===== src/rtl/intdiv_otfconv_if.sv =====
// Handshake bundle for the SD2 on-the-fly converter: digit input side and result output side.
// The neg field exists only when INTDIV_OTF_NEG_EN is defined.
interface intdiv_otfconv_if #(
  parameter int unsigned WIDTH = 8
);
  logic             start;
  logic             digit_valid;
  logic [1:0]       digit;
  logic             digit_ready;
  logic             res_valid;
  logic             res_ready;
  logic [WIDTH:0]   res;
  logic             busy;
`ifdef INTDIV_OTF_NEG_EN
  logic             neg;
`endif

  modport master (
    output start, digit_valid, digit, res_ready,
`ifdef INTDIV_OTF_NEG_EN
    output neg,
`endif
    input  digit_ready, res_valid, res, busy
  );

  modport slave (
    input  start, digit_valid, digit, res_ready,
`ifdef INTDIV_OTF_NEG_EN
    input  neg,
`endif
    output digit_ready, res_valid, res, busy
  );
endinterface


===== src/rtl/intdiv_otfconv.sv =====
// Digit-serial SD2 -> two's complement converter using the Q/QM register pair (no carry chain).
// Optional result negation is enabled by defining INTDIV_OTF_NEG_EN.
module intdiv_otfconv #(
  parameter int unsigned WIDTH = 8
) (
  input  logic             clk,
  input  logic             reset,
  intdiv_otfconv_if.slave  bus
);
  localparam int unsigned RW = WIDTH + 1;
  localparam int unsigned CW = $clog2(WIDTH + 1);
  localparam logic [CW-1:0] LAST = CW'(WIDTH - 1);

  typedef enum logic [1:0] {IDLE, CONV, DONE} state_t;

  state_t        state, state_n;
  logic [RW-1:0] q, q_n, qm, qm_n;
  logic [CW-1:0] cnt, cnt_n;
  logic          ready_reg, ready_n;
  logic          valid_reg, valid_n;
  logic          busy_reg, busy_n;
  logic          d_pos, d_neg;
`ifdef INTDIV_OTF_NEG_EN
  logic          neg_flag, neg_flag_n;
`endif

  // Digit decode; with negation active, +1 and -1 swap roles.
  always_comb begin
    d_pos = (bus.digit == 2'b01) || (bus.digit == 2'b10);
    d_neg = (bus.digit == 2'b11);
`ifdef INTDIV_OTF_NEG_EN
    if (neg_flag) begin
      d_pos = (bus.digit == 2'b11);
      d_neg = (bus.digit == 2'b01) || (bus.digit == 2'b10);
    end
`endif
  end

  always_ff @(posedge clk or posedge reset) begin
    if (reset) begin
      state     <= IDLE;
      q         <= '0;
      qm        <= '0;
      cnt       <= '0;
      ready_reg <= 1'b0;
      valid_reg <= 1'b0;
      busy_reg  <= 1'b0;
`ifdef INTDIV_OTF_NEG_EN
      neg_flag  <= 1'b0;
`endif
    end else begin
      state     <= state_n;
      q         <= q_n;
      qm        <= qm_n;
      cnt       <= cnt_n;
      ready_reg <= ready_n;
      valid_reg <= valid_n;
      busy_reg  <= busy_n;
`ifdef INTDIV_OTF_NEG_EN
      neg_flag  <= neg_flag_n;
`endif
    end
  end

  always_comb begin
    state_n = state;
    q_n     = q;
    qm_n    = qm;
    cnt_n   = cnt;
`ifdef INTDIV_OTF_NEG_EN
    neg_flag_n = neg_flag;
`endif
    case (state)
      IDLE: begin
        if (bus.start) begin
          q_n     = '0;
          qm_n    = '1;
          cnt_n   = '0;
          state_n = CONV;
`ifdef INTDIV_OTF_NEG_EN
          neg_flag_n = bus.neg;
`endif
        end
      end
      CONV: begin
        if (bus.digit_valid) begin
          // Select the shifted source so QM = Q - 1 is preserved without an adder.
          if (d_pos) begin
            q_n  = RW'({q, 1'b1});
            qm_n = RW'({q, 1'b0});
          end else if (d_neg) begin
            q_n  = RW'({qm, 1'b1});
            qm_n = RW'({qm, 1'b0});
          end else begin
            q_n  = RW'({q, 1'b0});
            qm_n = RW'({qm, 1'b1});
          end
          cnt_n = cnt + CW'(1);
          if (cnt == LAST) state_n = DONE;
        end
      end
      DONE: begin
        if (bus.res_ready) state_n = IDLE;
      end
      default: state_n = IDLE;
    endcase
    // Status flags are registered decodes of the next state.
    ready_n = (state_n == CONV);
    valid_n = (state_n == DONE);
    busy_n  = (state_n == CONV) || (state_n == DONE);
  end

  assign bus.digit_ready = ready_reg;
  assign bus.res_valid   = valid_reg;
  assign bus.busy        = busy_reg;
  assign bus.res         = q;
endmodule


===== src/flat_wrapper.sv =====
// flat-port wrapper written by rule: the top's interface ports become plain ports
module intdiv_otfconv_flat 
#(
  parameter int unsigned WIDTH = 8
)
  (clk, reset, bus_start, bus_digit_valid, bus_digit, bus_res_ready, bus_digit_ready, bus_res_valid, bus_res, bus_busy);
  intdiv_otfconv_if #(.WIDTH(WIDTH)) bus_i ();
  input  logic clk;
  input  logic reset;
  input wire logic [$bits(bus_i.start)-1:0] bus_start;
  input wire logic [$bits(bus_i.digit_valid)-1:0] bus_digit_valid;
  input wire logic [$bits(bus_i.digit)-1:0] bus_digit;
  input wire logic [$bits(bus_i.res_ready)-1:0] bus_res_ready;
  output wire logic [$bits(bus_i.digit_ready)-1:0] bus_digit_ready;
  output wire logic [$bits(bus_i.res_valid)-1:0] bus_res_valid;
  output wire logic [$bits(bus_i.res)-1:0] bus_res;
  output wire logic [$bits(bus_i.busy)-1:0] bus_busy;
  assign bus_i.start = bus_start;
  assign bus_i.digit_valid = bus_digit_valid;
  assign bus_i.digit = bus_digit;
  assign bus_i.res_ready = bus_res_ready;
  assign bus_digit_ready = bus_i.digit_ready;
  assign bus_res_valid = bus_i.res_valid;
  assign bus_res = bus_i.res;
  assign bus_busy = bus_i.busy;
  intdiv_otfconv #(.WIDTH(WIDTH)) u_core (.clk(clk), .reset(reset), .bus(bus_i));
endmodule

===== config.mk =====
export PLATFORM = asap7
export DESIGN_NAME = intdiv_otfconv_flat
export DESIGN_NICKNAME = d
export VERILOG_FILES = /design/src/rtl/intdiv_otfconv_if.sv /design/src/rtl/intdiv_otfconv.sv /design/src/flat_wrapper.sv
export SDC_FILE = /design/constraint.sdc
export NUM_CORES = 1
export LEC_CHECK = 0
export BUFFER_PORTS_ARGS = -buffer_cell BUFx4_ASAP7_75t_R
export CORE_ASPECT_RATIO = 1.2
export CORE_UTILIZATION = 53
export CORNER = TC
export DETAILED_ROUTE_END_ITERATION = 12
export HOLD_SLACK_MARGIN = 2.0
export PLACE_DENSITY = 0.74
export SLEW_MARGIN = 0
export SYNTH_ARGS = -nofsm -noshare
export SYNTH_HDL_FRONTEND = slang
export SYNTH_SLANG_ARGS = --single-unit

===== constraint.sdc =====
# times in ps, capacitances in fF
create_clock -name clk -period 285 [get_ports clk]
set_input_delay 14.25 -clock clk [delete_from_list [all_inputs] [get_ports clk]]
set_output_delay 14.25 -clock clk [all_outputs]
set_load 2 [all_outputs]

### Word level (Yosys, flattened, before mapping)

Cells that the tools add are included.

* register bits: 26
* bits in latches: 0
* memory bits (writable): 0
* ROM bits: 0
* bits of input ports: 7
* output and inout bits: 12
* word-level logic and storage cells: 41
* memories kept: 0

* $add $sub $neg: 1
* multipliers: 0
* div/mod/pow operators: 0
* order comparisons: 0
* equal/unequal tests: 10
* shifts and indexed selects: 0
* mux-type cells: 18
* bitwise logic cells: 0
* reductions and logical operators: 5

Operators by type and width (number)
* $mux 9: 4
* $mux 8: 3
* $pmux 9 s2: 1
* $pmux 8 s2: 1
* $eq 2x2->1 const B: 4
* $mux 2: 4
* $mux 4: 2
* $pmux 4 s2: 1
* $eq 2x1->1 const B: 3
* $pmux 2 s3: 1
* $add 4x1->4 const B: 1
* $eq 4x3->1 const B: 1
* $ne 2x2->1 const B: 2
* $reduce_and 3->1: 1
* $logic_not 2->1: 1
* $logic_or 1x1->1: 2
* $reduce_bool 2->1: 1
* $mux 1: 1

### Longest topological paths before layout

Gate-level depths: netlist of run 1.

* depth in word-level cells: 6
* depth in mapped cells: 5
* depth with buffers taken out: 4

### Worst setup path before layout of run 1

No wires, ideal clock.

* kind: reg-to-reg
* start point: reg, netlist name u_core.bus.digit_ready
* end point: reg u_core.q[1] (netlist: u_core.bus.res[1])
* library setup time: 28.5 ps
* data arrival time: 188.3 ps
* data required time: 256.5 ps
* slack: 68.2 ps
* stages on the path, launching flop included: 6
* buffers on the path: 1
* cell sequence: DFFASRHQNx1 -> AND2x2 -> AO21x2 -> AND2x2 -> BUFx6f -> OAI22x1

RTL lines
* to (signal assigned): RTL line intdiv_otfconv.sv:53 `q <= q_n;`
* to (decl): RTL line intdiv_otfconv.sv:17 `logic [RW-1:0] q, q_n, qm, qm_n;`

==> results of run 1 <==
## critical path: cells and delay by family, from the launching register on
family / cells / cell delay (ps)
flops: 1 / 88
compound gates: 2 / 44
simple gates: 2 / 55
buf+inv: 1 / 40
## area by class of cell
| class | instances | area (sq um) |
|---|---|---|
| tie cells | 24 | 1.05 |
| flip-flops and latches | 24 | 9.10 |
| inverters | 19 | 0.933 |
| repair buffers | 22 | 2.17 |
| clock buffers | 4 | 0.394 |
| well taps | 48 | 1.40 |
| fillers | 211 | 12.1 |
| multi-input cells | 78 | 8.15 |
## per-layer routing
| layer | track usage | up-vias | share of wire |
|---|---|---|---|
| M1 | - | 500 | - |
| M2 | 0.148 | 755 | 0.37 |
| M3 | 0.137 | 60 | 0.53 |
| M4 | 0.0190 | 9 | 0.072 |
| M5 | 0.0165 | 0 | 0.020 |
| M6 | 0 | 0 | 0 |
| M7 | 0 | - | 0 |
## logic make-up after synthesis
| family | count (synthesis) | share of synthesized area |
|---|---|---|
| AOI/OAI and AO/OA | 43 | 0.252 |
| buffers and inverters | 26 | 0.100 |
| DFF | 24 | 0.473 |
| xor gates and xnor gates | 2 | 0.0167 |
| and+or+nand+nor | 33 | 0.156 |
| other | 1 | 0.00228 |
## power breakdown
| group | leakage (nW) | internal (W) | switching, W | total, W |
|---|---|---|---|---|
| sequential | 4.29 | 0.000163 | 0.0000529 | 0.000216 |
| combinational | 10.6 | 0.000121 | 0.000105 | 0.000226 |
| clock | 0.443 | 0.0000227 | 0.0000299 | 0.0000526 |
## Yosys cell counts
cell type / count
AND2x2_ASAP7_75t_R: 10
AND3x1_ASAP7_75t_R: 9
AND4x2_ASAP7_75t_R: 1
AND5x1_ASAP7_75t_R: 2
AO21x1_ASAP7_75t_R: 17
AO21x2_ASAP7_75t_R: 4
AOI21x1_ASAP7_75t_R: 1
AOI22x1_ASAP7_75t_R: 7
BUFx3_ASAP7_75t_R: 1
BUFx6f_ASAP7_75t_R: 5
BUFx8_ASAP7_75t_R: 1
DFFASRHQNx1_ASAP7_75t_R: 24
INVx1_ASAP7_75t_R: 16
INVx2_ASAP7_75t_R: 1
INVx3_ASAP7_75t_R: 1
INVx5_ASAP7_75t_R: 1
NAND2x1_ASAP7_75t_R: 5
NOR2x1_ASAP7_75t_R: 2
OA211x2_ASAP7_75t_R: 1
OA21x2_ASAP7_75t_R: 4
OAI21x1_ASAP7_75t_R: 1
OAI22x1_ASAP7_75t_R: 8
OR3x1_ASAP7_75t_R: 3
OR4x1_ASAP7_75t_R: 1
TIEHIx1_ASAP7_75t_R: 1
XNOR2x2_ASAP7_75t_R: 1
XOR2x2_ASAP7_75t_R: 1
## stage by stage
stage               hold slack (ps)  setup WS [ps]  area, sq um  cells  total power, W
floorplan                      26.8           68.2         20.2    152        0.000394
global placement               50.6           61.0         22.7    214        0.000442
detailed placement             51.1           59.9         22.7    214        0.000446
CTS                            4.88           52.7         23.2    219        0.000496
global route                   7.07           47.5         23.2    219        0.000511
finish                         8.03           52.4         23.2    219        0.000495
## repair_timing
action	CTS	global route
hold buffers	1	0
setup buffers	0	0
endpoints found under the hold margin	2	0
## worst max path at each step
stage,end,cells past startpoint,start,slack [ps]
global placement,u_core.bus.res[1],4,u_core.bus.digit_ready,61
CTS,u_core.qm[2],5,u_core.bus.digit_ready,53
floorplan,u_core.bus.res[1],5,u_core.bus.digit_ready,68
detailed placement,u_core.bus.res[8],4,u_core.bus.digit_ready,60
finish,u_core.qm[6],5,u_core.bus.digit_ready,52
global route,u_core.qm[6],5,u_core.bus.digit_ready,47
==> tab_implementation.tex, run 1 <==
\begin{tabular}{lr}
\hline
Metric & Value \\
\hline
\multicolumn{2}{l}{\textbf{Run status}} \\
Result of the run & complete, no violations \\
\multicolumn{2}{l}{\textbf{Clocking}} \\
Clock Sinks & 24 \\
Inserted Clock Buffers & 3 \\
Clock slew at reported path FFs & 39 ps \\
Clk Latency, worst-skew pair & 49 ps \\
CTS-repair resized insts & 0 \\
H-Tree Level Count & 1 \\
Clock tree root buffer cell & BUFx2\_ASAP7\_75t\_R \\
Buffer levels on the longest clock path & 2 \\
TritonCTS clock tree & built \\
\multicolumn{2}{l}{\textbf{Pwr}} \\
Static leakage & 15.3 nW \\
Worst-case vdd ir drop & 0.00891 V \\
Total power density per cell area & 21,300 mW/mm\^{}2 \\
\multicolumn{2}{l}{\textbf{Finish}} \\
Flip-flop count of the largest register, all copies and words added & 9 \\
Post-layout net count & 179 \\
Utilization after layout & 0.656 \\
Signed area change from the synthesized netlist to the final layout & 20.7\% \\
Most frequent cells in the layout & 24 x DFFASRHQNx1\_ASAP7\_75t\_R, 24 x TIEHIx1\_ASAP7\_75t\_R, 18 x BUFx4\_ASAP7\_75t\_R, 17 x AO21x1\_ASAP7\_75t\_R, 16 x INVx1\_ASAP7\_75t\_R \\
Fraction of final layout cells with drive strength greater than 1 & 0.298 \\
\# diodes & 0 \\
\multicolumn{2}{l}{\textbf{Routing}} \\
Routed length on M2 & 130 microns \\
DRC viols & 0 \\
Detailed-routed wire length on M3 & 184 microns \\
Length of the first detailed-routing pass in iterations & 3 \\
Wire length on M4 & 25 microns \\
Via/cell ratio & 6.05 \\
First DRT Iteration DRCs & 22 \\
Routed wire length & 347 microns \\
Total via count in the routed design & 1,324 \\
Post-route ant nets & 0 \\
Routed WL per cell & 1.58 microns \\
\multicolumn{2}{l}{\textbf{Timing}} \\
Unrepaired setup endpoints after global routing & false \\
Setup TNS Final & 0 ps \\
Total of endpoints with negative setup slack in the final report & 0 \\
Hold violation total from the final report & 0 \\
Fraction of the cycle the final worst path needs & 0.816 \\
Highest clock rate & 4300 MHz \\
Actual transition at the worst max-transition pin & 200 ps \\
Worst-case headroom to the max-slew limit & 0.376 \\
Setup clock skew after layout & 5.57 ps \\
Tmin final & 233 ps \\
Max Slew Vio Count & 0 \\
\multicolumn{2}{l}{\textbf{Global routing}} \\
First-pass GRT wire length & 566 microns \\
GRT Resource Usage Total & 0.0664 \\
Global route overflow & 0 \\
Pin count of the biggest net entering global routing & 25 \\
Number of global-route vias before repair & 1,189 \\
\multicolumn{2}{l}{\textbf{Hold path}} \\
Hold path start & bus\_digit[1] \\
Type of the worst min-delay path & in2reg \\
Capture endpoint of the worst hold path & u\_core.qm[0] \\
Cells on Worst Hold Path & 3 \\
\multicolumn{2}{l}{\textbf{Floorplanning}} \\
Floorplan die height & 8.60 microns \\
Starting density of the core & 0.544 \\
Core Region & 35.3 sq um \\
Total number of placement rows & 24 \\
Die footprint & 64.4 sq um \\
Width of the die & 7.50 microns \\
Boundary Pins & 19 \\
\multicolumn{2}{l}{\textbf{Worst setup path}} \\
Critical R2R Launch & u\_core.bus.digit\_ready \\
Worst Path Required & 332 ps \\
Critical Path Sink Type & flip-flop \\
Peak per-stage delay on the critical path & 88 ps \\
Arrival time at the worst endpoint & 279 ps \\
Worst reg2reg path endpoint & u\_core.qm[6] \\
Critical path startpoint category & flip-flop \\
Crit path cell chain & AND2x2, AO21x2, NAND2x1, BUFx3, AOI22x1 \\
WS Path Type & reg2reg \\
Logic depth of the worst register-to-register path & 5 \\
Slowest-stage cell, CP & DFFASRHQNx1\_ASAP7\_75t\_R \\
Worst R2R Setup Slack & 52 ps \\
Maximum net fanout on the critical path & 8 \\
\multicolumn{2}{l}{\textbf{Synthesis}} \\
Number of distinct library cells after synthesis & 27 \\
Post-synth top area cell & DFFASRHQNx1\_ASAP7\_75t\_R \\
Post-synthesis sequential element count & 24 \\
Top area cells in the synthesized netlist & DFFASRHQNx1\_ASAP7\_75t\_R 47\%, AO21x1\_ASAP7\_75t\_R 7.7\%, OAI22x1\_ASAP7\_75t\_R 6.1\% \\
Number of synthesis warnings & 1 \\
Proportion of synthesized chip area in sequential cells & 0.473 \\
Share of the synthesized area in the top cell type & 0.473 \\
Synth Area per Inst & 0.149 sq um \\
Cell Area, Synth & 19.2 sq um \\
Synthesized netlist cell count & 129 \\
\multicolumn{2}{l}{\textbf{Flow run}} \\
Maximum capacitance violations & 0 \\
\multicolumn{2}{l}{\textbf{Place}} \\
Global placement routability congestion & 0.487 \\
Number of buffer cells added on primary ports & 18 \\
Detailed Place HPWL & 257 microns \\
\hline
\end{tabular}
Note: power is estimated with default switching activity, not from simulation.
==> run 2: changes to the inputs <==
- CORE_UTILIZATION: 53 -> 51
- PLACE_DENSITY: 0.74 -> 0.75
- clock period: 285 -> 190 ps (I/O delays scaled with it)
==> run 2 against run 1 <==
The run now ends with setup timing unresolved. Clock-buffer cell count unchanged. First-iteration DRC count is 64% lower. Critical path depth up 1. Total power increased by 62%. Setup slack worse by 74 ps. Via count up 5.2%. Register-to-register slack lost 74 ps. Sequential share of layout area decreased by 3.3 points. Fmax grew 10%. Combinational power rose by 82%. Die area up 2.9%. Hold slack worse by 4.9 ps. Highest routed layer unchanged.
==> tab_implementation.tex, run 2 (synthesis gave the netlist of run 1 again) <==
\begin{tabular}{lr}
\hline
Metric & Value \\
\hline
\multicolumn{2}{l}{\textbf{Clocking}} \\
Inserted Clock Buffers & 3 \\
Buffer levels on the longest clock path & 2 \\
Clk Latency, worst-skew pair & 48 ps \\
Clock Sinks & 24 \\
Clock slew at reported path FFs & 38 ps \\
TritonCTS clock tree & built \\
Clock tree root buffer cell & BUFx2\_ASAP7\_75t\_R \\
H-Tree Level Count & 1 \\
\multicolumn{2}{l}{\textbf{Timing}} \\
Fraction of the cycle the final worst path needs & 1.11 \\
Tmin final & 211 ps \\
Least setup slack across all paths after layout & -21.4 ps \\
Actual transition at the worst max-transition pin & 69.8 ps \\
Setup clock skew after layout & 4.45 ps \\
Unrepaired setup endpoints after global routing & true \\
Highest clock rate & 4730 MHz \\
Hold violation total from the final report & 0 \\
Worst-case headroom to the max-slew limit & 0.782 \\
Max Slew Vio Count & 0 \\
Total of endpoints with negative setup slack in the final report & 23 \\
Setup TNS Final & -282 ps \\
\multicolumn{2}{l}{\textbf{Hold path}} \\
Capture endpoint of the worst hold path & u\_core.bus.busy \\
Type of the worst min-delay path & in2reg \\
Hold path start & bus\_start \\
Cells on Worst Hold Path & 4 \\
\multicolumn{2}{l}{\textbf{Worst setup path}} \\
Worst reg2reg path endpoint & u\_core.qm[3] \\
Worst R2R Setup Slack & -21 ps \\
Logic depth of the worst register-to-register path & 6 \\
WS Path Type & reg2reg \\
Crit path cell chain & BUFx3, INVx5, AO21x2, NAND2x2, BUFx6f, AOI22x1 \\
Arrival time at the worst endpoint & 241 ps \\
Slowest-stage cell, CP & DFFASRHQNx1\_ASAP7\_75t\_R \\
Top Family by Delay on Critical Path & flip-flops \\
Buffers \& Inverters on Critical Path & 3 \\
Setup crit start & u\_core.bus.digit\_ready \\
Peak per-stage delay on the critical path & 70 ps \\
Critical R2R Launch & u\_core.bus.digit\_ready \\
Critical Path Sink Type & flip-flop \\
Worst Path Required & 220 ps \\
Critical path startpoint category & flip-flop \\
Maximum net fanout on the critical path & 7 \\
\multicolumn{2}{l}{\textbf{Pwr}} \\
Worst-case vdd ir drop & 0.0131 V \\
Fraction of power consumed by sequential logic & 0.391 \\
Total power density per cell area & 31,600 mW/mm\^{}2 \\
Clock power share & 0.095 \\
Sw power & 0.000293 W \\
Switching share of power & 0.366 \\
Int Pwr & 0.000508 W \\
Static leakage & 18.4 nW \\
Part of the power in combinational logic & 0.513 \\
\multicolumn{2}{l}{\textbf{Place}} \\
Detailed Place HPWL & 256 microns \\
Number of buffer cells added on primary ports & 18 \\
Global placement routability congestion & 0.488 \\
Placement-stage cell area & 23.8 sq um \\
Dpl ws & -30.3 ps \\
Cell count after placement & 225 \\
\multicolumn{2}{l}{\textbf{Floorplanning}} \\
Die footprint & 66.3 sq um \\
Core Region & 36.0 sq um \\
Width of the die & 7.60 microns \\
Floorplan die height & 8.72 microns \\
Starting density of the core & 0.533 \\
Total number of placement rows & 24 \\
Boundary Pins & 19 \\
\multicolumn{2}{l}{\textbf{Finish}} \\
Count of placed standard cells in the final layout, fillers left out & 241 \\
Fillers & 194 \\
\# diodes & 0 \\
Post-layout net count & 201 \\
Fraction of final layout cells with drive strength greater than 1 & 0.394 \\
Most frequent cells in the layout & 24 x DFFASRHQNx1\_ASAP7\_75t\_R, 24 x TIEHIx1\_ASAP7\_75t\_R, 19 x BUFx3\_ASAP7\_75t\_R, 17 x AO21x1\_ASAP7\_75t\_R, 17 x BUFx4\_ASAP7\_75t\_R \\
Flip-flop count of the largest register, all copies and words added & 9 \\
Area of all placed cells without fillers & 25.3 sq um \\
Signed area change from the synthesized netlist to the final layout & 31.9\% \\
\multicolumn{2}{l}{\textbf{Global routing}} \\
Global route overflow & 0 \\
First-pass GRT wire length & 565 microns \\
Most utilized layer in the global route result & M2 \\
Pin count of the biggest net entering global routing & 25 \\
Number of global-route vias before repair & 1,320 \\
Fraction of M4 tracks used by global routing & 0.0173 \\
M3 routing resource usage after global routing & 0.130 \\
Global routing M2 resource utilization & 0.144 \\
GRT Resource Usage Total & 0.0651 \\
\multicolumn{2}{l}{\textbf{Routing}} \\
Via/cell ratio & 5.78 \\
First DRT Iteration DRCs & 8 \\
Length of the first detailed-routing pass in iterations & 2 \\
Routed WL per cell & 1.40 microns \\
Routed length on M2 & 122 microns \\
Wire length on M4 & 27 microns \\
Post-route ant nets & 0 \\
DRC viols & 0 \\
Routed wire length & 337 microns \\
Detailed-routed wire length on M3 & 171 microns \\
Total via count in the routed design & 1,393 \\
\multicolumn{2}{l}{\textbf{Flow run}} \\
Maximum capacitance violations & 0 \\
\multicolumn{2}{l}{\textbf{Run status}} \\
Result of the run & complete, but fails checks \\
Failing checks & setup timing \\
\hline
\end{tabular}
run 2: worst register-to-register path, stage by stage, from the launching register on:
cell,delay [ps]
DFFASRHQNx1_ASAP7_75t_R,70
BUFx3_ASAP7_75t_R,28
INVx5_ASAP7_75t_R,10
AO21x2_ASAP7_75t_R,27
NAND2x2_ASAP7_75t_R,16
BUFx6f_ASAP7_75t_R,25
AOI22x1_ASAP7_75t_R,17
run 2: layout make-up:
type	count	area (sq um)	area share
Sequential cell	24	9.10	0.359
Multi-Input combinational cell	78	8.27	0.326
Timing Repair Buffer	44	4.17	0.165
Tap cell	48	1.40	0.0552
Tie cell	24	1.05	0.0414
Inverter	19	0.962	0.0380
Clock buffer	4	0.394	0.0155
run 2: through the flow:
step | power, W | util | hold WS (ps)
finish | 0.000802 | 0.703 | 3.08
global route | 0.000830 | 0.703 | 2.12
CTS | 0.000790 | 0.695 | 2.11
detailed placement | 0.000692 | 0.659 | 46.0
global placement | 0.000685 | 0.659 | 44.8
floorplan | 0.000592 | - | 22.1
run 2: worst max-delay path by stage:
stage | depth (start not counted) | end | slack (ps)
2_1_floorplan | 5 | u_core.bus.res[1] | -26
3_3_place_gp | 4 | u_core.bus.res[3] | -26
3_5_place_dp | 4 | u_core.bus.res[2] | -30
4_1_cts | 6 | u_core.qm[2] | -21
5_1_grt | 6 | u_core.qm[2] | -27
6_report | 6 | u_core.qm[3] | -21
run 2: repair_timing:
action,CTS,global route
resized for setup,6,1
endpoints found under the setup margin,23,28
hold buffers,5,0
pin swaps,16,5
setup buffers,4,3
hold endpoints to repair,27,0
run 2: power groups by stage:
stage | clock network, W | registers (W) | logic (W)
after CTS | 0.0000777 | 0.000316 | 0.000397
after detailed placement | 0 | 0.000326 | 0.000366
after global placement | 0 | 0.000323 | 0.000362
after floorplan | 0 | 0.000315 | 0.000277
final | 0.0000764 | 0.000314 | 0.000411
after global routing | 0.0000815 | 0.000319 | 0.000429
run 2: per-layer routing:
layer,vias up,part of all wire
M7,-,0
M6,0,0
M5,0,0.045
M4,17,0.080
M3,81,0.51
M2,751,0.36
M1,544,-
